==> src/rtl/uart_json_pkg.sv <==
// Shared types and constants for the rover serial-link receiver.
//   rx_state_t    : UART receive FSM states
//   parse_state_t : JSON number parser states
//   CH_*          : ASCII codes the parser reacts to
//   VALUE_MAX / VALUE_MIN_MAG : magnitude limits of a signed 16-bit result
package uart_json_pkg;

    typedef enum logic [2:0] {
        RX_IDLE,
        RX_START,
        RX_DATA,
        RX_PARITY,
        RX_STOP
    } rx_state_t;

    typedef enum logic [1:0] {
        P_SEEK,
        P_SIGN,
        P_DIGIT,
        P_DISCARD
    } parse_state_t;

    localparam logic [7:0] CH_COLON  = 8'h3A;
    localparam logic [7:0] CH_MINUS  = 8'h2D;
    localparam logic [7:0] CH_COMMA  = 8'h2C;
    localparam logic [7:0] CH_RBRACE = 8'h7D;
    localparam logic [7:0] CH_LBRACE = 8'h7B;
    localparam logic [7:0] CH_LF     = 8'h0A;
    localparam logic [7:0] CH_SPACE  = 8'h20;
    localparam logic [7:0] CH_ZERO   = 8'h30;
    localparam logic [7:0] CH_NINE   = 8'h39;

    localparam int unsigned VALUE_MAX     = 32767;
    localparam int unsigned VALUE_MIN_MAG = 32768;

    function automatic logic is_digit(input logic [7:0] c);
        return (c >= CH_ZERO) && (c <= CH_NINE);
    endfunction

endpackage

==> src/rtl/uart_json_rx_core.sv <==
// UART receive core: 2-FF synchroniser, oversampling tick divider and RX FSM.
// Optional macro UART_RX_PARITY_EN switches the frame from 8N1 to 8E1 and adds parity_err.
// Ports:
//   clk, rst_n   clock and synchronous active-low reset
//   rx           asynchronous serial input, idle high
//   byte_valid   1-cycle pulse per correctly framed byte
//   rx_byte      last good byte
//   frame_err    1-cycle pulse when the stop bit is sampled low
//   parity_err   1-cycle pulse on even-parity mismatch (UART_RX_PARITY_EN only)
module uart_rx_core #(
    parameter int unsigned CLK_FREQ   = 50_000_000,
    parameter int unsigned BAUD       = 115200,
    parameter int unsigned OVERSAMPLE = 16
) (
    input  logic       clk,
    input  logic       rst_n,
    input  logic       rx,
    output logic       byte_valid,
    output logic [7:0] rx_byte,
    output logic       frame_err
`ifdef UART_RX_PARITY_EN
    ,
    output logic       parity_err
`endif
);
    import uart_json_pkg::*;

    localparam int unsigned DIV = CLK_FREQ / (BAUD * OVERSAMPLE);
    localparam int unsigned DW  = (DIV > 1) ? $clog2(DIV) : 1;
    localparam int unsigned TW  = (OVERSAMPLE > 1) ? $clog2(OVERSAMPLE) : 1;

    localparam logic [DW-1:0] DIV_LAST  = DW'(DIV - 1);
    localparam logic [TW-1:0] HALF_LAST = TW'(OVERSAMPLE / 2 - 1);
    localparam logic [TW-1:0] FULL_LAST = TW'(OVERSAMPLE - 1);

    // Synchroniser; resets to the idle (high) line level.
    logic sync1_q, sync2_q;
    logic rx_s;

    always_ff @(posedge clk) begin
        if (!rst_n) begin
            sync1_q <= 1'b1;
            sync2_q <= 1'b1;
        end else begin
            sync1_q <= rx;
            sync2_q <= sync1_q;
        end
    end

    assign rx_s = sync2_q;

    // Free-running oversample tick divider.
    logic [DW-1:0] div_q;
    logic          tick;

    assign tick = (div_q == DIV_LAST);

    always_ff @(posedge clk) begin
        if (!rst_n) begin
            div_q <= '0;
        end else if (tick) begin
            div_q <= '0;
        end else begin
            div_q <= div_q + DW'(1);
        end
    end

    // Receive FSM.
    rx_state_t     state_q, state_d;
    logic [TW-1:0] tick_cnt_q, tick_cnt_d;
    logic [2:0]    bit_cnt_q, bit_cnt_d;
    logic [7:0]    shift_q, shift_d;
    logic          seen_high_q, seen_high_d;   // line seen idle since the last stop bit
    logic          byte_valid_q, byte_valid_d;
    logic [7:0]    rx_byte_q, rx_byte_d;
    logic          frame_err_q, frame_err_d;
`ifdef UART_RX_PARITY_EN
    logic          par_bad_q, par_bad_d;
    logic          parity_err_q, parity_err_d;
`endif

    always_ff @(posedge clk) begin
        if (!rst_n) begin
            state_q      <= RX_IDLE;
            tick_cnt_q   <= '0;
            bit_cnt_q    <= '0;
            shift_q      <= '0;
            seen_high_q  <= 1'b0;
            byte_valid_q <= 1'b0;
            rx_byte_q    <= '0;
            frame_err_q  <= 1'b0;
`ifdef UART_RX_PARITY_EN
            par_bad_q    <= 1'b0;
            parity_err_q <= 1'b0;
`endif
        end else begin
            state_q      <= state_d;
            tick_cnt_q   <= tick_cnt_d;
            bit_cnt_q    <= bit_cnt_d;
            shift_q      <= shift_d;
            seen_high_q  <= seen_high_d;
            byte_valid_q <= byte_valid_d;
            rx_byte_q    <= rx_byte_d;
            frame_err_q  <= frame_err_d;
`ifdef UART_RX_PARITY_EN
            par_bad_q    <= par_bad_d;
            parity_err_q <= parity_err_d;
`endif
        end
    end

    always_comb begin
        state_d      = state_q;
        tick_cnt_d   = tick_cnt_q;
        bit_cnt_d    = bit_cnt_q;
        shift_d      = shift_q;
        seen_high_d  = seen_high_q;
        byte_valid_d = 1'b0;
        rx_byte_d    = rx_byte_q;
        frame_err_d  = 1'b0;
`ifdef UART_RX_PARITY_EN
        par_bad_d    = par_bad_q;
        parity_err_d = 1'b0;
`endif
        unique case (state_q)
            RX_IDLE: begin
                if (rx_s) begin
                    seen_high_d = 1'b1;
                end else if (seen_high_q) begin
                    state_d    = RX_START;
                    tick_cnt_d = '0;
                end
            end
            RX_START: begin
                if (tick) begin
                    if (tick_cnt_q == HALF_LAST) begin
                        tick_cnt_d = '0;
                        bit_cnt_d  = '0;
                        // A high level at mid-start is a glitch: drop it silently.
                        state_d    = rx_s ? RX_IDLE : RX_DATA;
                    end else begin
                        tick_cnt_d = tick_cnt_q + TW'(1);
                    end
                end
            end
            RX_DATA: begin
                if (tick) begin
                    if (tick_cnt_q == FULL_LAST) begin
                        tick_cnt_d = '0;
                        shift_d    = {rx_s, shift_q[7:1]};
                        bit_cnt_d  = bit_cnt_q + 3'd1;
                        if (bit_cnt_q == 3'd7) begin
`ifdef UART_RX_PARITY_EN
                            state_d = RX_PARITY;
`else
                            state_d = RX_STOP;
`endif
                        end
                    end else begin
                        tick_cnt_d = tick_cnt_q + TW'(1);
                    end
                end
            end
            RX_PARITY: begin
`ifdef UART_RX_PARITY_EN
                if (tick) begin
                    if (tick_cnt_q == FULL_LAST) begin
                        tick_cnt_d = '0;
                        // Even parity: data ones plus parity bit must be even.
                        par_bad_d  = rx_s ^ (^shift_q);
                        state_d    = RX_STOP;
                    end else begin
                        tick_cnt_d = tick_cnt_q + TW'(1);
                    end
                end
`else
                state_d = RX_IDLE;
`endif
            end
            RX_STOP: begin
                if (tick) begin
                    if (tick_cnt_q == FULL_LAST) begin
                        tick_cnt_d  = '0;
                        state_d     = RX_IDLE;
                        seen_high_d = 1'b0;
                        if (!rx_s) begin
                            frame_err_d = 1'b1;
`ifdef UART_RX_PARITY_EN
                        end else if (par_bad_q) begin
                            parity_err_d = 1'b1;
`endif
                        end else begin
                            byte_valid_d = 1'b1;
                            rx_byte_d    = shift_q;
                        end
                    end else begin
                        tick_cnt_d = tick_cnt_q + TW'(1);
                    end
                end
            end
            default: state_d = RX_IDLE;
        endcase
    end

    assign byte_valid = byte_valid_q;
    assign rx_byte    = rx_byte_q;
    assign frame_err  = frame_err_q;
`ifdef UART_RX_PARITY_EN
    assign parity_err = parity_err_q;
`endif

endmodule

==> src/rtl/uart_json_rx.sv <==
// Rover serial-link receiver: UART core plus a streaming parser that extracts signed
// decimal integers following ':' in JSON-style lines such as {"T":-120}\n.
// Optional macro UART_RX_PARITY_EN selects 8E1 framing and adds the parity_err port.
// Ports:
//   clk, rst_n   clock and synchronous active-low reset
//   rx           asynchronous serial input, idle high
//   value        last parsed signed integer (two's complement), holds between pulses
//   value_valid  1-cycle pulse, value updated this cycle
//   byte_valid   1-cycle pulse per correctly framed byte; rx_byte holds the byte
//   frame_err    1-cycle pulse, stop bit low
//   ovf_err      1-cycle pulse, number too long or out of 16-bit signed range
//   parity_err   1-cycle pulse, parity mismatch (UART_RX_PARITY_EN only)
module uart_json_rx #(
    parameter int unsigned CLK_FREQ   = 50_000_000,
    parameter int unsigned BAUD       = 115200,
    parameter int unsigned OVERSAMPLE = 16,
    parameter int unsigned MAX_DIGITS = 5
) (
    input  logic        clk,
    input  logic        rst_n,
    input  logic        rx,
    output logic [15:0] value,
    output logic        value_valid,
    output logic        byte_valid,
    output logic [7:0]  rx_byte,
    output logic        frame_err,
    output logic        ovf_err
`ifdef UART_RX_PARITY_EN
    ,
    output logic        parity_err
`endif
);
    import uart_json_pkg::*;

    localparam int unsigned NW = $clog2(MAX_DIGITS + 2);

    logic rx_err;

    uart_rx_core #(
        .CLK_FREQ  (CLK_FREQ),
        .BAUD      (BAUD),
        .OVERSAMPLE(OVERSAMPLE)
    ) u_core (
        .clk       (clk),
        .rst_n     (rst_n),
        .rx        (rx),
        .byte_valid(byte_valid),
        .rx_byte   (rx_byte),
        .frame_err (frame_err)
`ifdef UART_RX_PARITY_EN
        ,
        .parity_err(parity_err)
`endif
    );

`ifdef UART_RX_PARITY_EN
    assign rx_err = frame_err | parity_err;
`else
    assign rx_err = frame_err;
`endif

    parse_state_t  p_q, p_d;
    logic          neg_q, neg_d;
    logic [16:0]   acc_q, acc_d;
    logic [NW-1:0] ndig_q, ndig_d;
    logic [15:0]   value_q, value_d;
    logic          value_valid_q, value_valid_d;
    logic          ovf_q, ovf_d;

    always_ff @(posedge clk) begin
        if (!rst_n) begin
            p_q           <= P_SEEK;
            neg_q         <= 1'b0;
            acc_q         <= '0;
            ndig_q        <= '0;
            value_q       <= '0;
            value_valid_q <= 1'b0;
            ovf_q         <= 1'b0;
        end else begin
            p_q           <= p_d;
            neg_q         <= neg_d;
            acc_q         <= acc_d;
            ndig_q        <= ndig_d;
            value_q       <= value_d;
            value_valid_q <= value_valid_d;
            ovf_q         <= ovf_d;
        end
    end

    // Candidate accumulator with headroom so the range check sees the true magnitude.
    logic [19:0]   acc_next;
    logic [19:0]   limit;
    logic [NW-1:0] ndig_inc;
    logic [15:0]   signed_val;
    logic          have_num;

    assign acc_next   = 20'(acc_q) * 20'd10 + 20'(rx_byte[3:0]);
    assign limit      = neg_q ? 20'(VALUE_MIN_MAG) : 20'(VALUE_MAX);
    assign ndig_inc   = ndig_q + NW'(1);
    // -32768 has magnitude 0x8000 whose 16-bit negation is itself.
    assign signed_val = neg_q ? (~acc_q[15:0] + 16'd1) : acc_q[15:0];
    assign have_num   = (p_q == P_DIGIT) && (ndig_q != '0);

    always_comb begin
        p_d           = p_q;
        neg_d         = neg_q;
        acc_d         = acc_q;
        ndig_d        = ndig_q;
        value_d       = value_q;
        value_valid_d = 1'b0;
        ovf_d         = 1'b0;

        if (rx_err) begin
            p_d = P_DISCARD;
        end else if (byte_valid) begin
            if ((rx_byte == CH_LF) || (rx_byte == CH_LBRACE)) begin
                if (have_num) begin
                    value_d       = signed_val;
                    value_valid_d = 1'b1;
                end
                p_d = P_SEEK;
            end else begin
                unique case (p_q)
                    P_SEEK: begin
                        if (rx_byte == CH_COLON) begin
                            p_d    = P_SIGN;
                            neg_d  = 1'b0;
                            acc_d  = '0;
                            ndig_d = '0;
                        end
                    end
                    P_SIGN: begin
                        if (rx_byte == CH_MINUS) begin
                            neg_d = 1'b1;
                            p_d   = P_DIGIT;
                        end else if (is_digit(rx_byte)) begin
                            acc_d  = 17'(rx_byte[3:0]);
                            ndig_d = NW'(1);
                            p_d    = P_DIGIT;
                        end else if (rx_byte != CH_SPACE) begin
                            p_d = P_SEEK;
                        end
                    end
                    P_DIGIT: begin
                        if (is_digit(rx_byte)) begin
                            if ((ndig_inc > NW'(MAX_DIGITS)) || (acc_next > limit)) begin
                                ovf_d = 1'b1;
                                p_d   = P_DISCARD;
                            end else begin
                                acc_d  = acc_next[16:0];
                                ndig_d = ndig_inc;
                            end
                        end else begin
                            if (have_num) begin
                                value_d       = signed_val;
                                value_valid_d = 1'b1;
                            end
                            if (rx_byte == CH_COLON) begin
                                p_d    = P_SIGN;
                                neg_d  = 1'b0;
                                acc_d  = '0;
                                ndig_d = '0;
                            end else begin
                                p_d = P_SEEK;
                            end
                        end
                    end
                    P_DISCARD: begin
                        if ((rx_byte == CH_COMMA) || (rx_byte == CH_RBRACE)) begin
                            p_d = P_SEEK;
                        end
                    end
                    default: p_d = P_SEEK;
                endcase
            end
        end
    end

    assign value       = value_q;
    assign value_valid = value_valid_q;
    assign ovf_err     = ovf_q;

endmodule

==> config.mk <==
export PLATFORM = ihp-sg13g2
export DESIGN_NAME = uart_json_rx
export DESIGN_NICKNAME = d
export VERILOG_FILES = /design/src/rtl/uart_json_pkg.sv /design/src/rtl/uart_json_rx_core.sv /design/src/rtl/uart_json_rx.sv
export SDC_FILE = /design/constraint.sdc
export NUM_CORES = 1
export LEC_CHECK = 0
export BUFFER_PORTS_ARGS = -buffer_cell sg13g2_buf_2
export CAP_MARGIN = 40
export CORE_MARGIN = 35
export CORE_UTILIZATION = 42
export CTS_BUF_LIST = sg13g2_buf_8 sg13g2_buf_16
export DETAILED_ROUTE_END_ITERATION = 16
export GPL_TIMING_DRIVEN = 0
export PLACE_DENSITY_LB_ADDON = 0.05
export SYNTH_ARGS = -nofsm -noshare
export SYNTH_HDL_FRONTEND = slang
export SYNTH_SLANG_ARGS = --single-unit
==> constraint.sdc <==
create_clock -name clk -period 5.6 [get_ports clk]
set_input_delay 0.84 -clock clk [delete_from_list [all_inputs] [get_ports clk]]
set_output_delay 0.84 -clock clk [all_outputs]
set_load 0.02 [all_outputs]
==> ihp-sg13g2_excerpts/config.mk <==
# From ihp-sg13g2/config.mk (excerpt)
# The design's config.mk overrides what is set with ?=.
export DONT_USE_CELLS += \
sg13g2_lgcp_1 \
sg13g2_sighold \
sg13g2_slgcp_1 \
sg13g2_dfrbp_2
export CORE_MARGIN ?= 17.5
export PLACE_DENSITY ?= 0.65
export MIN_ROUTING_LAYER    ?= Metal2
export MAX_ROUTING_LAYER    ?= Metal5
==> ihp-sg13g2_excerpts/tech.lef <==
# From ihp-sg13g2/lef/sg13g2_tech.lef (excerpt)
LAYER Metal1
  TYPE ROUTING ;
  DIRECTION HORIZONTAL ;
  PITCH 0.42 ;
  WIDTH 0.16 ;
END Metal1
LAYER Metal2
  TYPE ROUTING ;
  DIRECTION VERTICAL ;
  PITCH 0.48 ;
  WIDTH 0.20 ;
END Metal2
LAYER Metal3
  TYPE ROUTING ;
  DIRECTION HORIZONTAL ;
  PITCH 0.42 ;
  WIDTH 0.20 ;
END Metal3
LAYER Metal4
  TYPE ROUTING ;
  DIRECTION VERTICAL ;
  PITCH 0.48 ;
  WIDTH 0.20 ;
END Metal4
LAYER Metal5
  TYPE ROUTING ;
  DIRECTION HORIZONTAL ;
  PITCH 0.42 ;
  WIDTH 0.20 ;
END Metal5
# From ihp-sg13g2/lef/sg13g2_stdcell.lef (excerpt)
SITE CoreSite
  CLASS CORE ;
  SIZE 0.48 BY 3.78 ;
END CoreSite
==> ihp-sg13g2_excerpts/setRC.tcl <==
# From ihp-sg13g2/setRC.tcl (excerpt)
# Resistance in kohm and capacitance in pF, per um of wire. Final timing uses extracted values instead.
set_layer_rc -layer Metal2 -resistance 2.53519E-03 -capacitance 1.69121E-04
set_layer_rc -layer Metal3 -resistance 1.54329E-03 -capacitance 1.82832E-04
set_layer_rc -layer Metal4 -resistance 6.31424E-04 -capacitance 1.66454E-04
set_layer_rc -layer Metal5 -resistance 6.84051E-04 -capacitance 8.57431E-05
set_wire_rc -signal -resistance 2.07259E-03 -capacitance 1.73072E-04
set_wire_rc -clock -resistance 2.48603E-03 -capacitance 1.44812E-04
==> ihp-sg13g2_excerpts/cells.lib <==
/* An excerpt, not the whole library; the values are those that the flow read. Cells: for some kinds
   of gate, the type with the most instances after synthesis of the first run. Some cells of the
   worst setup path after synthesis of the first run are included. Delay tables are given for some
   arcs of that path, cut to the rows and columns near its slews and loads. Of an arc's conditions,
   only those that set its delay on the path are kept. The other tables are samples, cut to their
   first index points. Everything else is left out. */
/* ihp-sg13g2/lib/sg13g2_stdcell_typ_1p20V_25C.lib */
library (sg13g2_stdcell_typ_1p20V_25C) {
  delay_model : table_lookup;
  capacitive_load_unit (1,pf);
  leakage_power_unit : "1pW";
  time_unit : "1ns";
  voltage_unit : "1V";
  nom_temperature : 25;
  nom_voltage : 1.2;
  operating_conditions (sg13g2_stdcell_typ_1p20V_25C) {
    process : 1;
    temperature : 25;
    voltage : 1.2;
  }
  power_lut_template (POWER_7x7ds1) {
    variable_1 : input_transition_time;
    variable_2 : total_output_net_capacitance;
  }
  lu_table_template (TIMING_DELAY_7x7ds1) {
    variable_1 : input_net_transition;
    variable_2 : total_output_net_capacitance;
  }
  cell (sg13g2_a221oi_1) {
    area : 14.5152;
    pin (Y) {
      direction : "output";
      function : "!((A1*A2)+(B1*B2)+C1)";
      timing () {
        related_pin : "A2";
        timing_sense : negative_unate;
        timing_type : combinational;
        when : "(A1 * B1 * !B2 * !C1)";
        cell_rise (TIMING_DELAY_7x7ds1) {
          index_1 ("0.0186, 0.0966");
          index_2 ("0.001, 0.0234, 0.039");
          values ( \
            "0.118621, 0.318279, 0.455509", \
            "0.148888, 0.349803, 0.48724" \
          );
        }
      }
    }
    pin (A1) {
      direction : "input";
      capacitance : 0.00296655;
      rise_capacitance : 0.00294125;
      fall_capacitance : 0.00299185;
    }
    pin (A2) {
      direction : "input";
      capacitance : 0.00300247;
      rise_capacitance : 0.00305076;
      fall_capacitance : 0.00295419;
    }
    pin (B1) {
      direction : "input";
      capacitance : 0.00292453;
      rise_capacitance : 0.00291621;
      fall_capacitance : 0.00293285;
    }
    pin (B2) {
      direction : "input";
      capacitance : 0.00302059;
      rise_capacitance : 0.00308525;
      fall_capacitance : 0.00295594;
    }
    pin (C1) {
      direction : "input";
      capacitance : 0.0028559;
      rise_capacitance : 0.00293337;
      fall_capacitance : 0.00277843;
    }
  }
  cell (sg13g2_and2_1) {
    area : 9.072;
    pin (X) {
      direction : "output";
      function : "(A*B)";
      timing () {
        related_pin : "B";
        timing_sense : positive_unate;
        timing_type : combinational;
        cell_rise (TIMING_DELAY_7x7ds1) {
          index_1 ("0.0186, 0.0966, 0.174");
          index_2 ("0.001, 0.0234");
          values ( \
            "0.0708644, 0.139707", \
            "0.101782, 0.171414", \
            "0.12286, 0.19369" \
          );
        }
      }
    }
    pin (A) {
      direction : "input";
      capacitance : 0.00254256;
      rise_capacitance : 0.00254437;
      fall_capacitance : 0.00254074;
    }
    pin (B) {
      direction : "input";
      capacitance : 0.00253612;
      rise_capacitance : 0.0025895;
      fall_capacitance : 0.00248274;
    }
  }
  cell (sg13g2_buf_4) {
    area : 14.5152;
    pin (X) {
      direction : "output";
      function : "A";
      timing () {
        related_pin : "A";
        timing_sense : positive_unate;
        timing_type : combinational;
        cell_rise (TIMING_DELAY_7x7ds1) {
          index_1 ("0.0186, 0.0966, 0.174, 0.3294");
          index_2 ("0.001, 0.0936");
          values ( \
            "0.0708627, 0.146472", \
            "0.112562, 0.189354", \
            "0.142069, 0.221334", \
            "0.186016, 0.270647" \
          );
        }
      }
    }
    pin (A) {
      direction : "input";
      capacitance : 0.00370215;
      rise_capacitance : 0.0038592;
      fall_capacitance : 0.00354511;
    }
  }
  cell (sg13g2_nand2_1) {
    area : 7.2576;
    cell_leakage_power : 81.2456;
    pin (Y) {
      direction : "output";
      function : "!(A*B)";
    }
    pin (A) {
      direction : "input";
      capacitance : 0.00288593;
      rise_capacitance : 0.00292764;
      fall_capacitance : 0.00284422;
    }
    pin (B) {
      direction : "input";
      capacitance : 0.00297812;
      rise_capacitance : 0.00309603;
      fall_capacitance : 0.0028602;
    }
  }
  cell (sg13g2_nor2_1) {
    area : 7.2576;
    cell_leakage_power : 82.9235;
    pin (Y) {
      direction : "output";
      function : "!(A+B)";
      internal_power () {
        related_pin : "B";
        rise_power (POWER_7x7ds1) {
          index_1 ("0.0186, 0.0966, 0.174");
          index_2 ("0.001, 0.0234");
          values ( \
            "0.00214703, 0.00254861", \
            "0.00206685, 0.00230515", \
            "0.00221496, 0.00228389" \
          );
        }
      }
    }
    pin (A) {
      direction : "input";
      capacitance : 0.00304068;
      rise_capacitance : 0.00301218;
      fall_capacitance : 0.00306918;
    }
    pin (B) {
      direction : "input";
      capacitance : 0.00291906;
      rise_capacitance : 0.00299277;
      fall_capacitance : 0.00284534;
    }
  }
  cell (sg13g2_nor3_1) {
    area : 9.072;
    pin (Y) {
      direction : "output";
      function : "!(A+B+C)";
      timing () {
        related_pin : "B";
        timing_sense : negative_unate;
        timing_type : combinational;
        cell_rise (TIMING_DELAY_7x7ds1) {
          index_1 ("0.0186, 0.0966");
          index_2 ("0.001, 0.0234");
          values ( \
            "0.0713288, 0.270165", \
            "0.0964829, 0.298894" \
          );
        }
      }
    }
    pin (A) {
      direction : "input";
      capacitance : 0.00301098;
      rise_capacitance : 0.00297013;
      fall_capacitance : 0.00305182;
    }
    pin (B) {
      direction : "input";
      capacitance : 0.00302226;
      rise_capacitance : 0.00301265;
      fall_capacitance : 0.00303188;
    }
    pin (C) {
      direction : "input";
      capacitance : 0.00289876;
      rise_capacitance : 0.00297618;
      fall_capacitance : 0.00282134;
    }
  }
  cell (sg13g2_o21ai_1) {
    area : 9.072;
    cell_leakage_power : 126.64;
    pin (Y) {
      direction : "output";
      function : "!((A1+A2)*B1)";
      internal_power () {
        related_pin : "B1";
        rise_power (POWER_7x7ds1) {
          index_1 ("0.0186, 0.0966, 0.174");
          index_2 ("0.001, 0.0234, 0.039");
          values ( \
            "0.00172614, 0.00224959, 0.00224182", \
            "0.00156982, 0.00200902, 0.00204874", \
            "0.00172095, 0.00186158, 0.00200056" \
          );
        }
      }
    }
    pin (A1) {
      direction : "input";
      capacitance : 0.00337155;
      rise_capacitance : 0.00346418;
      fall_capacitance : 0.00327892;
    }
    pin (A2) {
      direction : "input";
      capacitance : 0.0033406;
      rise_capacitance : 0.00352754;
      fall_capacitance : 0.00315366;
    }
    pin (B1) {
      direction : "input";
      capacitance : 0.00320963;
      rise_capacitance : 0.00329962;
      fall_capacitance : 0.00311964;
    }
  }
}
# Use of the excerpt's cells after synthesis of the first run
# lib_cell n total_area_um2
set synth_cell_usage {}
lappend synth_cell_usage {nor2_1 91 660.4}
lappend synth_cell_usage {o21ai_1 87 789.3}
lappend synth_cell_usage {nand2_1 80 580.6}
lappend synth_cell_usage {nor3_1 37 335.7}
lappend synth_cell_usage {and2_1 31 281.2}
lappend synth_cell_usage {a221oi_1 15 217.7}
lappend synth_cell_usage {buf_4 9 130.6}
lappend synth_cell_usage {{other types (30)} 542 8706.4}
lappend synth_cell_usage {{all cells} 892 11702.0}

# Cell delays on the worst setup path before layout of the first run
# OpenSTA, ideal clock, no wires.
dict set report synth_path_start {
  path_kind {register -> register}
  launch_clock_arrival_ns 0.0000
}
# lib_cell arc edge_in_out input_transition_ns fanout load_pF arc_delay_ns out_arrival_ns
set synth_path_arcs {}
lappend synth_path_arcs {dfrbpq_1 {CLK to Q} {rise to rise} 0.0000 2 0.0239 0.2137 0.2137}
lappend synth_path_arcs {buf_4 {A to X} {rise to rise} 0.1050 9 0.0264 0.1369 0.3507}
lappend synth_path_arcs {and2_1 {B to X} {rise to rise} 0.0464 1 0.0023 0.0859 0.4365}
lappend synth_path_arcs {buf_1 {A to X} {rise to rise} 0.0244 4 0.0124 0.0856 0.5221}
lappend synth_path_arcs {o21ai_1 {A2 to Y} {rise to fall} 0.0601 1 0.0029 0.0602 0.5823}
lappend synth_path_arcs {nand3_1 {B to Y} {fall to rise} 0.0505 1 0.0023 0.0448 0.6271}
lappend synth_path_arcs {buf_1 {A to X} {rise to rise} 0.0357 5 0.0142 0.0956 0.7227}
lappend synth_path_arcs {and4_1 {B to X} {rise to rise} 0.0673 1 0.0039 0.1566 0.8794}
lappend synth_path_arcs {buf_4 {A to X} {rise to rise} 0.0435 6 0.0233 0.1024 0.9818}
lappend synth_path_arcs {nand2_2 {B to Y} {rise to fall} 0.0412 3 0.0112 0.0634 1.0451}
lappend synth_path_arcs {or2_1 {A to X} {fall to fall} 0.0716 1 0.0026 0.1173 1.1624}
lappend synth_path_arcs {buf_2 {A to X} {fall to fall} 0.0292 5 0.0169 0.0874 1.2498}
lappend synth_path_arcs {nor3_1 {B to Y} {fall to rise} 0.0391 1 0.0031 0.0968 1.3467}
lappend synth_path_arcs {nand4_1 {D to Y} {rise to fall} 0.0824 1 0.0023 0.1144 1.4611}
lappend synth_path_arcs {or4_1 {D to X} {fall to fall} 0.0742 3 0.0084 0.1881 1.6491}
lappend synth_path_arcs {a221oi_1 {A2 to Y} {fall to rise} 0.0595 3 0.0147 0.2574 1.9065}
lappend synth_path_arcs {buf_8 {A to X} {rise to rise} 0.2515 10 0.0574 0.1597 2.0662}
lappend synth_path_arcs {nand2_2 {B to Y} {rise to fall} 0.0508 1 0.0031 0.0482 2.1144}
lappend synth_path_arcs {o21ai_1 {B1 to Y} {fall to rise} 0.0373 1 0.0014 0.0334 2.1478}
dict set report synth_path_end {
  t_arrival_ns 2.1478
  required_ns 5.4731
  path_slack_ns 3.3253
}

==> results of run 1 <==
## metal layers
metal | track usage | vias to the layer above | share of wire
Metal1 | - | 3385 | -
Metal2 | 0.165 | 2917 | 0.55
Metal3 | 0.0976 | 149 | 0.42
Metal4 | 0.000311 | 6 | 0.030
Metal5 | 0 | - | 0.00034
## registers in the layout (all words and copies together), names as in the netlist, 2 cells and up
name and count:
acc_q 17, value 16, u_core.rx_byte 8, u_core.shift_q 8
u_core.div_q 5, u_core.tick_cnt_q 4, ndig_q 3, u_core.bit_cnt_q 3
u_core.state_q 3, p_q 2
## where the power goes
part	internal (mW)	switching, mW
Clock	0.429	0.192
Sequential	0.749	0.00150
Combinational	0.0126	0.0324
## through the flow
stage,cells,power [mW],util,setup WS [ps],cell area (µm²)
after floorplan,968,0.789,-,3330,12300
after global placement,998,0.799,0.463,2780,12500
after detailed placement,1051,0.802,0.477,2090,12900
after CTS,1071,1.43,0.505,2060,13700
after global routing,1071,1.46,0.505,1760,13700
final,1071,1.42,0.505,2060,13700
## worst max-delay path, cell delays in order (launching register included)
cell and delay [ps]:
dfrbpq_1 210, buf_16 90, buf_16 60, buf_1 190, xor2_1 220, nand3_1 230, a221oi_1 230, buf_4 160
buf_1 190, nor2_1 80, or4_1 250, buf_2 130, nor2_2 90, nand4_1 130, or4_1 210, a221oi_1 350
buf_8 170, buf_1 240, nand2_2 90, o21ai_1 60
## cell type report
class / instances / area [µm²] / area share
clock buffer: 17 / 749 / 0.0548
multi-input combinational: 692 / 6830 / 0.499
sequential: 77 / 3770 / 0.276
inverter: 30 / 165 / 0.0121
tie: 77 / 559 / 0.0409
timing repair buffer: 83 / 657 / 0.0480
buffer: 92 / 931 / 0.0681
clock inverter: 3 / 16.3 / 0.00119
## cells by family (layout without fill, tap and decap cells)
family,count (synthesis),in the layout,share of synthesized area
XOR/XNOR,60,60,0.0744
AND/OR/NAND/NOR,407,407,0.307
flip-flops,77,77,0.322
other,1,77,0.000620
buffers and inverters,122,225,0.0937
AO/OA/AOI/OAI,213,213,0.183
multiplexers,12,12,0.0188
## worst max-delay path by stage
| stage | from | end | slack, ps |
|---|---|---|---|
| after global placement | acc_q[0]$_SDFFE_PN0P_ | acc_q[7]$_SDFFE_PN0P_ | 2780 |
| final | acc_q[3]$_SDFFE_PN0P_ | acc_q[7]$_SDFFE_PN0P_ | 2060 |
| after detailed placement | acc_q[3]$_SDFFE_PN0P_ | acc_q[13]$_SDFFE_PN0P_ | 2090 |
| after global routing | acc_q[3]$_SDFFE_PN0P_ | acc_q[5]$_SDFFE_PN0P_ | 1760 |
| after CTS | acc_q[3]$_SDFFE_PN0P_ | acc_q[13]$_SDFFE_PN0P_ | 2060 |
| after floorplan | u_core.rx_byte[2]$_SDFFE_PN0P_ | acc_q[5]$_SDFFE_PN0P_ | 3330 |
## cells in the final DEF (no fill, tap or decap), drive strengths merged
| cell type | count |
|---|---|
| inv | 33 |
| nor3 | 39 |
| or2 | 14 |
| nand2 | 92 |
| a22oi | 23 |
| a21oi | 66 |
| tiehi | 77 |
| buf | 192 |
| nand3b | 7 |
| nor2b | 21 |
| nand2b | 24 |
| xnor2 | 40 |
| xor2 | 20 |
| o21ai | 87 |
| nand3 | 40 |
| mux2 | 12 |
| dfrbpq | 77 |
| nor2 | 95 |
| a21o | 22 |
| and3 | 6 |
| nor4 | 9 |
| or3 | 8 |
| and2 | 31 |
| or4 | 6 |
| and4 | 5 |
| nand4 | 10 |
| a221oi | 15 |
==> out/qor.yml, run 1 <==
sta:
  relSlewSlack: 0.809
  rsz0062_at_grt: "no"
  finalHoldViolCount: 0
  period_share: 0.632
  clock-skew-final_ps: 4.51
  tns_ps: 0
  drv_fanout: 1
  tightestPinTransition_ps: 479
  setup_viol: 0
  post-route-min-period_ps: 3540
  clock.fmax_mhz: 283
  maxSlewViolCount: 0
  fin_hold_ws_ps: 266
floorplan:
  die_width_um: 237
  initial_core_util: 0.432
  n_tap_cell: 0
  ioPinCount: 31
  placeableCoreArea_um2: 27100
  die_area_um2: 56100
  num_rows: 43
  die_height_um: 237
layout:
  nFillCells: 1685
  diodes: 0
  final_nets: 1073
  drive_above_1_share: 0.0990
  syn_to_final_growth_pct: 16.9
global_routing:
  grt_use_total: 0.0640
  gr-total-overflow: 0
  grt_pass1_wl_mm: 41.7
  grt_pass1_vias: 6472
  antenna_found_initial: 0
  grt_max_degree: 17
run_status:
  violations: "max-fanout violations"
  status: "finished, violations left"
synth:
  synth_common_cells: "nor2_1 (91), o21ai_1 (87), nand2_1 (80), dfrbpq_1 (77), a21oi_1 (65)"
  synth.distinct_cells: 37
  ys_warn_count: 1
  synth_seq_area_share: 0.322
  synth_flop_cell: "dfrbpq_1"
  synth-seq-cells: 77
  syn_area_per_cell_um2: 13.1
  synth_top_area_frac: 0.322
  synthCells: 892
  synth_most_common_cell: "nor2_1"
  yosys.area.top_type: "dfrbpq_1"
  synth_top_cells_by_area: "dfrbpq_1 (32%), o21ai_1 (6.7%), nor2_1 (5.6%), a21oi_1 (5.0%), nand2_1 (5.0%)"
  syn-cell-area_um2: 11700
cts:
  cts_tree: "built"
  cts_root_buf: "buf_8"
  postCtsSetupBuffers: 0
  cts.repair.resized: 0
  clk_latency_ps: 300
  cts_buffers: 17
  htree_levels: 4
  clk_pin_slew_ps: 30
  clock-sinks: 77
  cts_buffer_depth: 2
  ctsHoldBuffers: 0
critical_path:
  endpoint_kind: "flop"
  reg2reg_depth: 19
  rrSetupSlack_ps: 2060
  path_class: "reg -> reg"
  r2r_start: "acc_q[3]$_SDFFE_PN0P_"
  critPathArrivalTime_ps: 3690
  crit_path_start_kind: "flop"
  cp.required_ps: 5750
  path_max_fanout: 8
  timing.rr.end: "acc_q[7]$_SDFFE_PN0P_"
power:
  power_density_nw_per_um2: 104
  ir_drop_mv: 1.92
  leakage_nw: 889
routing:
  dr_wl_metal3_mm: 11.2
  wl_metal4_um: 792
  drt-metal2-wl_mm: 14.4
  dr.pass1.iters: 5
  final_antenna_net_count: 0
  wl_per_cell_um: 24.7
  first_iter_violations: 366
  vias_per_cell: 6.03
  wl_mm: 26.4
  vias: 6457
  drc_errors: 0
worst_hold_path:
  hold_class: "reg -> reg"
  holdCritStartpoint: "u_core.sync1_q$_SDFF_PN1_"
  min_to: "u_core.rx_s$_SDFF_PN1_"
  worstHoldPathCells: 1
placed_design:
  gp_congestion: 0.479
  dp_hpwl_mm: 21.0
  portBuffers: 30
job:
  drv_cap: 0
(Power assumes the default switching activity.)
==> run 2, diff against run 1 <==
==> constraint.sdc (replaced) <==
create_clock -name clk -period 3.02 [get_ports clk]
set_input_delay 0.453 -clock clk [delete_from_list [all_inputs] [get_ports clk]]
set_output_delay 0.453 -clock clk [all_outputs]
set_load 0.02 [all_outputs]
==> run 2 against run 1 <==
Net effect: die area unchanged; the run still ends with max-fanout violations unresolved; final cell count rose by 1.1%; sequential share of layout area shrank 0.41 points; clock skew is 0.77 ps lower.
==> out/qor.yml, run 2 (synthesis gave the netlist of run 1 again) <==
critical_path:
  critPathArrivalTime_ps: 2950  # -740 ps
  reg2reg_depth: 19  # unchanged
  slowest_stage: "or4_1"
  critical_path.max_stage_delay_ps: 260  # -90 ps
  path_buf_inv: 8  # unchanged
  endpoint_kind: "flop"
  cp.required_ps: 3160  # -2590 ps
  path_class: "reg -> reg"
  crit_path_start_kind: "flop"
  worst_path_most_repeated_cell: "buf_4"
  crit_chain: "buf_16 -> buf_16 -> buf_4 -> xor2_1 -> nand3_1 -> a221oi_1 -> buf_4 -> buf_4 -> nor2_1 -> or4_1 -> buf_4 -> nor2_2 -> nand4_1 -> or4_1 -> a22oi_1 -> buf_2 -> o21ai_1 -> buf_2 -> o21ai_1"
  path_max_fanout: 8  # unchanged
  cp.depth: 19  # unchanged
  crit_family: "buffers and inverters"
sta:
  maxSlewViolCount: 0  # unchanged
  clock.fmax_mhz: 357  # +26%
  clock-skew-final_ps: 3.74  # -0.769 ps
  fin_ws_ps: 215  # -1850 ps
  drv_fanout: 1  # unchanged
  rsz0062_at_grt: "no"
  fin_hold_ws_ps: 267  # +0.0170 ps
  finalHoldViolCount: 0  # unchanged
  tns_ps: 0  # unchanged
  tightestPinTransition_ps: 479  # -0.221 ps
  period_share: 0.929  # +0.297
  post-route-min-period_ps: 2800  # -735 ps
  relSlewSlack: 0.809  # about the same
  setup_viol: 0  # unchanged
power:
  power_density_nw_per_um2: 189  # +82%
  p_clk_frac: 0.438  # about the same
  switching_share: 0.158  # -0.000961
  p_total_mw: 2.62  # +85%
  leakage_nw: 881  # -0.92%
  ir_drop_mv: 4.78  # +150%
  p_comb_frac: 0.032  # about the same
  p_seq_frac: 0.530  # about the same
  p_int_mw: 2.21  # +86%
  switchingPower_mw: 0.415  # +84%
layout:
  layout_commonest_cell: "buf_1"
  diodes: 0  # unchanged
  finalNonFillerCells: 1083  # +1.1%
  layout_common_cells: "buf_1 (104), nor2_1 (91), o21ai_1 (87), nand2_1 (79)"
  nFillCells: 1671  # -0.83%
  syn_to_final_growth_pct: 18.6
  largest-register: "acc_q"
  post-route-util: 0.513  # +0.00764
  finalInstanceArea_um2: 13900  # +1.5%
  regArea_um2: 3770  # unchanged
  largest_reg_flops: 17  # unchanged
  multi_input_area_um2: 6870  # +0.58%
  drive_above_1_share: 0.119  # +0.0201
  final_nets: 1085  # +1.1%
global_routing:
  grt_use_total: 0.0640  # about the same
  antenna_found_initial: 0  # unchanged
  grt_pass1_vias: 6490  # +0.28%
  grt_max_degree: 17  # unchanged
  gr-total-overflow: 0  # unchanged
  grt_pass1_wl_mm: 41.7  # about the same
placed_design:
  portBuffers: 30  # unchanged
  dp_hpwl_mm: 21.0  # unchanged
  dpl_worst_slack_ps: -495  # -2580 ps
  gp_congestion: 0.479  # unchanged
  dpl_cell_area_um2: 12900  # unchanged
  dp.cells: 1051  # unchanged
floorplan:
  die_width_um: 237  # unchanged
  n_tap_cell: 0  # unchanged
  die_height_um: 237  # unchanged
  placeableCoreArea_um2: 27100  # unchanged
  die_area_um2: 56100  # unchanged
  initial_core_util: 0.432  # unchanged
  ioPinCount: 31  # unchanged
  num_rows: 43  # unchanged
routing:
  dr_wl_metal3_mm: 11.3  # +0.55%
  wl_mm: 26.6  # +0.46%
  wl_metal4_um: 977  # +23%
  vias: 6471  # +0.22%
  drc_errors: 0  # unchanged
  vias_per_cell: 5.98  # -0.89%
  drt-metal2-wl_mm: 14.3  # -0.84%
  final_antenna_net_count: 0  # unchanged
  dr.pass1.iters: 5  # unchanged
  wl_per_cell_um: 24.5  # -0.66%
  first_iter_violations: 383  # +4.6%
cts:
  cts_tree: "built"
  htree_levels: 4  # unchanged
  cts_buffers: 17  # unchanged
  cts_buffer_depth: 2  # unchanged
  ctsHoldBuffers: 0  # unchanged
  clk_latency_ps: 300  # about the same
  clk_pin_slew_ps: 30  # about the same
  clock-sinks: 77  # unchanged
  cts_root_buf: "buf_8"
worst_hold_path:
  worstHoldPathCells: 1  # unchanged
  hold_class: "reg -> reg"
run_status:
  violations: "max-fanout violations"
  status: "finished, violations left"
job:
  drv_cap: 0  # unchanged
==> run 2: cell count changes in the layout (fill, tap and decap cells not counted), moves of 3 or more <==
cell	previous run	this run
buf_2	52	60
buf_4	9	15
buf_1	107	104
inv_1	32	29
inv_2	1	4
==> run 2: layout make-up <==
cell class                 count  area share
buffer                        92      0.0678
multi-input combinational    692       0.495
inverter                      30      0.0123
tie                           77      0.0403
clock inverter                 3     0.00118
timing repair buffer          95      0.0582
sequential                    77       0.272
clock buffer                  17      0.0540
==> run 2: worst paths after layout <==
check	slack, ps	end	start
worst max-delay path	220	acc_q[3]$_SDFFE_PN0P_	acc_q[3]$_SDFFE_PN0P_
worst min-delay path	270	u_core.rx_s$_SDFF_PN1_	u_core.sync1_q$_SDFF_PN1_
worst max register to register	220	acc_q[3]$_SDFFE_PN0P_	acc_q[3]$_SDFFE_PN0P_
worst min register to register	270	u_core.rx_s$_SDFF_PN1_	u_core.sync1_q$_SDFF_PN1_
==> run 2: what timing repair did <==
action,CTS,global route
setup buffers,5,7
pin swaps,5,11
endpoints found under the setup margin,19,19
endpoints found under the hold margin,0,0
gates resized for setup,12,18
==> run 2: worst register-to-register path, stage by stage, from the launching register on <==
cell and delay, ps:
dfrbpq_1 210, buf_16 90, buf_16 60, buf_4 110, xor2_1 140, nand3_1 160
a221oi_1 210, buf_4 150, buf_4 120, nor2_1 50, or4_1 200, buf_4 120
nor2_2 80, nand4_1 110, or4_1 260, a22oi_1 100, buf_2 140, o21ai_1 70
buf_2 110, o21ai_1 150
==> run 2: layer usage <==
metal | global-route usage | share of wire | vias up
Metal5 | 0 | 0.00019 | -
Metal4 | 0.000311 | 0.037 | 2
Metal3 | 0.0977 | 0.42 | 161
Metal2 | 0.165 | 0.54 | 2908
Metal1 | - | - | 3400
==> run 2: power groups by stage <==
stage / combinational (mW) / clock, mW / sequential, mW
final: 0.0842 / 1.15 / 1.39
after global routing: 0.0968 / 1.21 / 1.39
after CTS: 0.0824 / 1.18 / 1.39
after detailed placement: 0.0816 / 0 / 1.40
after global placement: 0.0765 / 0 / 1.40
after floorplan: 0.0589 / 0 / 1.40
==> run 3, diff against run 2 <==
==> constraint.sdc (replaced) <==
create_clock -name clk -period 2.6 [get_ports clk]
set_input_delay 0.39 -clock clk [delete_from_list [all_inputs] [get_ports clk]]
set_output_delay 0.39 -clock clk [all_outputs]
set_load 0.02 [all_outputs]
==> run 3 against run 2 <==
Net effect: the run ends with max-fanout violations, negative setup slack unresolved; sequential share of layout area shrank 1.1 points; clock skew grew 14 ps; hold slack lost 15 ps; non-clock buffer count grew 48; die area is the same; register-to-register slack lost 330 ps; combinational power grew 19%; critical path depth grew 10; final cell count grew 4.4%.
==> out/qor.yml, run 3 (synthesis gave the netlist of run 1 again) <==
cts:
  clock-sinks: 77  # unchanged
  cts_root_buf: "buf_8"
  cts_tree: "built"
  cts_buffers: 17  # unchanged
  clk_pin_slew_ps: 30  # about the same
  clk_latency_ps: 310  # about the same
  htree_levels: 4  # unchanged
  cts_buffer_depth: 2  # unchanged
run_status:
  violations: "max-fanout violations, negative setup slack"
  status: "finished, violations left"
global_routing:
  grt_pass1_wl_mm: 42.6  # +2.1%
  gr-total-overflow: 0  # unchanged
  grt_max_degree: 17  # unchanged
  grt_use_total: 0.0653  # +0.00129
  grt_pass1_vias: 6617  # +2.0%
  antenna_found_initial: 0  # unchanged
sta:
  relSlewSlack: 0.809  # about the same
  tns_ps: -979  # -979 ps
  finalHoldViolCount: 0  # unchanged
  fin_ws_ps: -113  # -328 ps
  tightestPinTransition_ps: 479  # +0.248 ps
  period_share: 1.04  # +0.115
  fin_hold_ws_ps: 251  # -15.5 ps
  rsz0062_at_grt: "yes"
  clock.fmax_mhz: 369  # +3.4%
  setup_viol: 20  # +20
  post-route-min-period_ps: 2710  # -92.3 ps
  maxSlewViolCount: 0  # unchanged
  drv_fanout: 1  # unchanged
  clock-skew-final_ps: 17.6  # +13.9 ps
routing:
  vias: 6711  # +3.7%
  dr_wl_metal3_mm: 11.5  # +2.5%
  wl_metal4_mm: 1.06  # +8.0%
  vias_per_cell: 5.93  # -0.69%
  drc_errors: 0  # unchanged
  drt-metal2-wl_mm: 14.9  # +4.0%
  wl_mm: 27.5  # +3.5%
  first_iter_violations: 410  # +7.0%
  wl_per_cell_um: 24.3  # -0.85%
  dr.pass1.iters: 4  # -1
  top_layer_used: "Metal5"
  final_antenna_net_count: 0  # unchanged
floorplan:
  ioPinCount: 31  # unchanged
  die_area_um2: 56100  # unchanged
  initial_core_util: 0.432  # unchanged
  n_tap_cell: 0  # unchanged
  die_width_um: 237  # unchanged
  placeableCoreArea_um2: 27100  # unchanged
  die_height_um: 237  # unchanged
  num_rows: 43  # unchanged
worst_hold_path:
  hold_class: "in -> reg"
critical_path:
  critical_path.max_stage_delay_ps: 220  # -40 ps
  rrSetupSlack_ps: -110  # -330 ps
  path_class: "reg -> reg"
  critPathArrivalTime_ps: 2890  # -60 ps
  slowest_stage: "xnor2_1"
  cp.required_ps: 2780  # -380 ps
  path_max_fanout: 7  # -1
  crit_path_start_kind: "flop"
  worst_path_most_repeated_cell: "buf_1"
  endpoint_kind: "flop"
power:
  ir_drop_mv: 5.99  # +25%
  power_density_nw_per_um2: 211  # +11%
  leakage_nw: 854  # -3.0%
placed_design:
  portBuffers: 30  # unchanged
  gp_congestion: 0.479  # unchanged
  dp_hpwl_mm: 21.0  # unchanged
layout:
  drive_above_1_share: 0.136  # +0.0170
  layout_common_cells: "buf_1 (137), nor2_1 (90), o21ai_1 (87), nand2_1 (78), tiehi (77)"
  final_nets: 1133  # +4.4%
  nFillCells: 1640  # -1.9%
  diodes: 0  # unchanged
  largest_reg_flops: 17  # unchanged
  largest-register: "acc_q"
  syn_to_final_growth_pct: 23.8
  post-route-util: 0.535  # +0.0221
  layout_commonest_cell: "buf_1"
job:
  drv_cap: 0  # unchanged
run 3: cell count changes in the layout (fill, tap and decap cells not counted), sizes merged:
cell / previous run / this run
buf: 204 / 252
run 3: power by group:
part	internal, mW	total [mW]	switching (mW)
combinational	0.0302	0.100	0.0701
sequential	1.61	1.62	0.00323
clock	0.924	1.34	0.410
total	2.57	3.05	0.484
run 3: timing repair:
| item | in CTS | in global routing |
|---|---|---|
| gates resized for setup | 56 | 16 |
| endpoints found under the setup margin | 22 | 24 |
| pin swaps | 30 | 28 |
| setup buffers | 37 | 27 |
| hold buffers | 0 | 0 |
| endpoints found under the hold margin | 0 | 0 |
run 3: through the flow:
step                power, mW  instance area [µm²]  instances  worst slack, ps
global placement         1.72                12500        998             -217
finish                   3.05                14500       1131             -113
CTS                      3.08                14200       1105            -41.5
detailed placement       1.73                12900       1051             -915
global route             3.14                14500       1131             -263
floorplan                1.70                12300        968              325
run 3: critical path: cells and delay by family (launching register included):
kind                   cells  cell delay (ps)
buffers and inverters     21             1530
XOR/XNOR                   2              330
AND/OR/NAND/NOR            3              270
AO/OA/AOI/OAI              3              220
flip-flops                 1              200
run 3: cell type report:
type / instances / area, µm² / area share
buffer: 89 / 896 / 0.0619
clock buffer: 17 / 749 / 0.0517
clock inverter: 3 / 16.3 / 0.00113
inverter: 30 / 172 / 0.0119
multi-input combinational: 692 / 6900 / 0.476
sequential: 77 / 3780 / 0.261
tie: 77 / 559 / 0.0386
timing repair buffer: 146 / 1420 / 0.0977
run 3: final timing paths:
kind | start | endpoint | depth (start not counted)
hold reg to reg | u_core.sync1_q$_SDFF_PN1_ | u_core.rx_s$_SDFF_PN1_ | 1
setup reg to reg | acc_q[5]$_SDFFE_PN0P_ | acc_q[9]$_SDFFE_PN0P_ | 29
setup / recovery | acc_q[5]$_SDFFE_PN0P_ | acc_q[9]$_SDFFE_PN0P_ | 29
hold / removal | rx | u_core.sync1_q$_SDFF_PN1_ | 2
run 3: routing by layer:
layer,vias up,global-route usage
Metal4,2,0.00109
Metal5,-,0
Metal3,173,0.0994
Metal1,3502,-
Metal2,3034,0.168
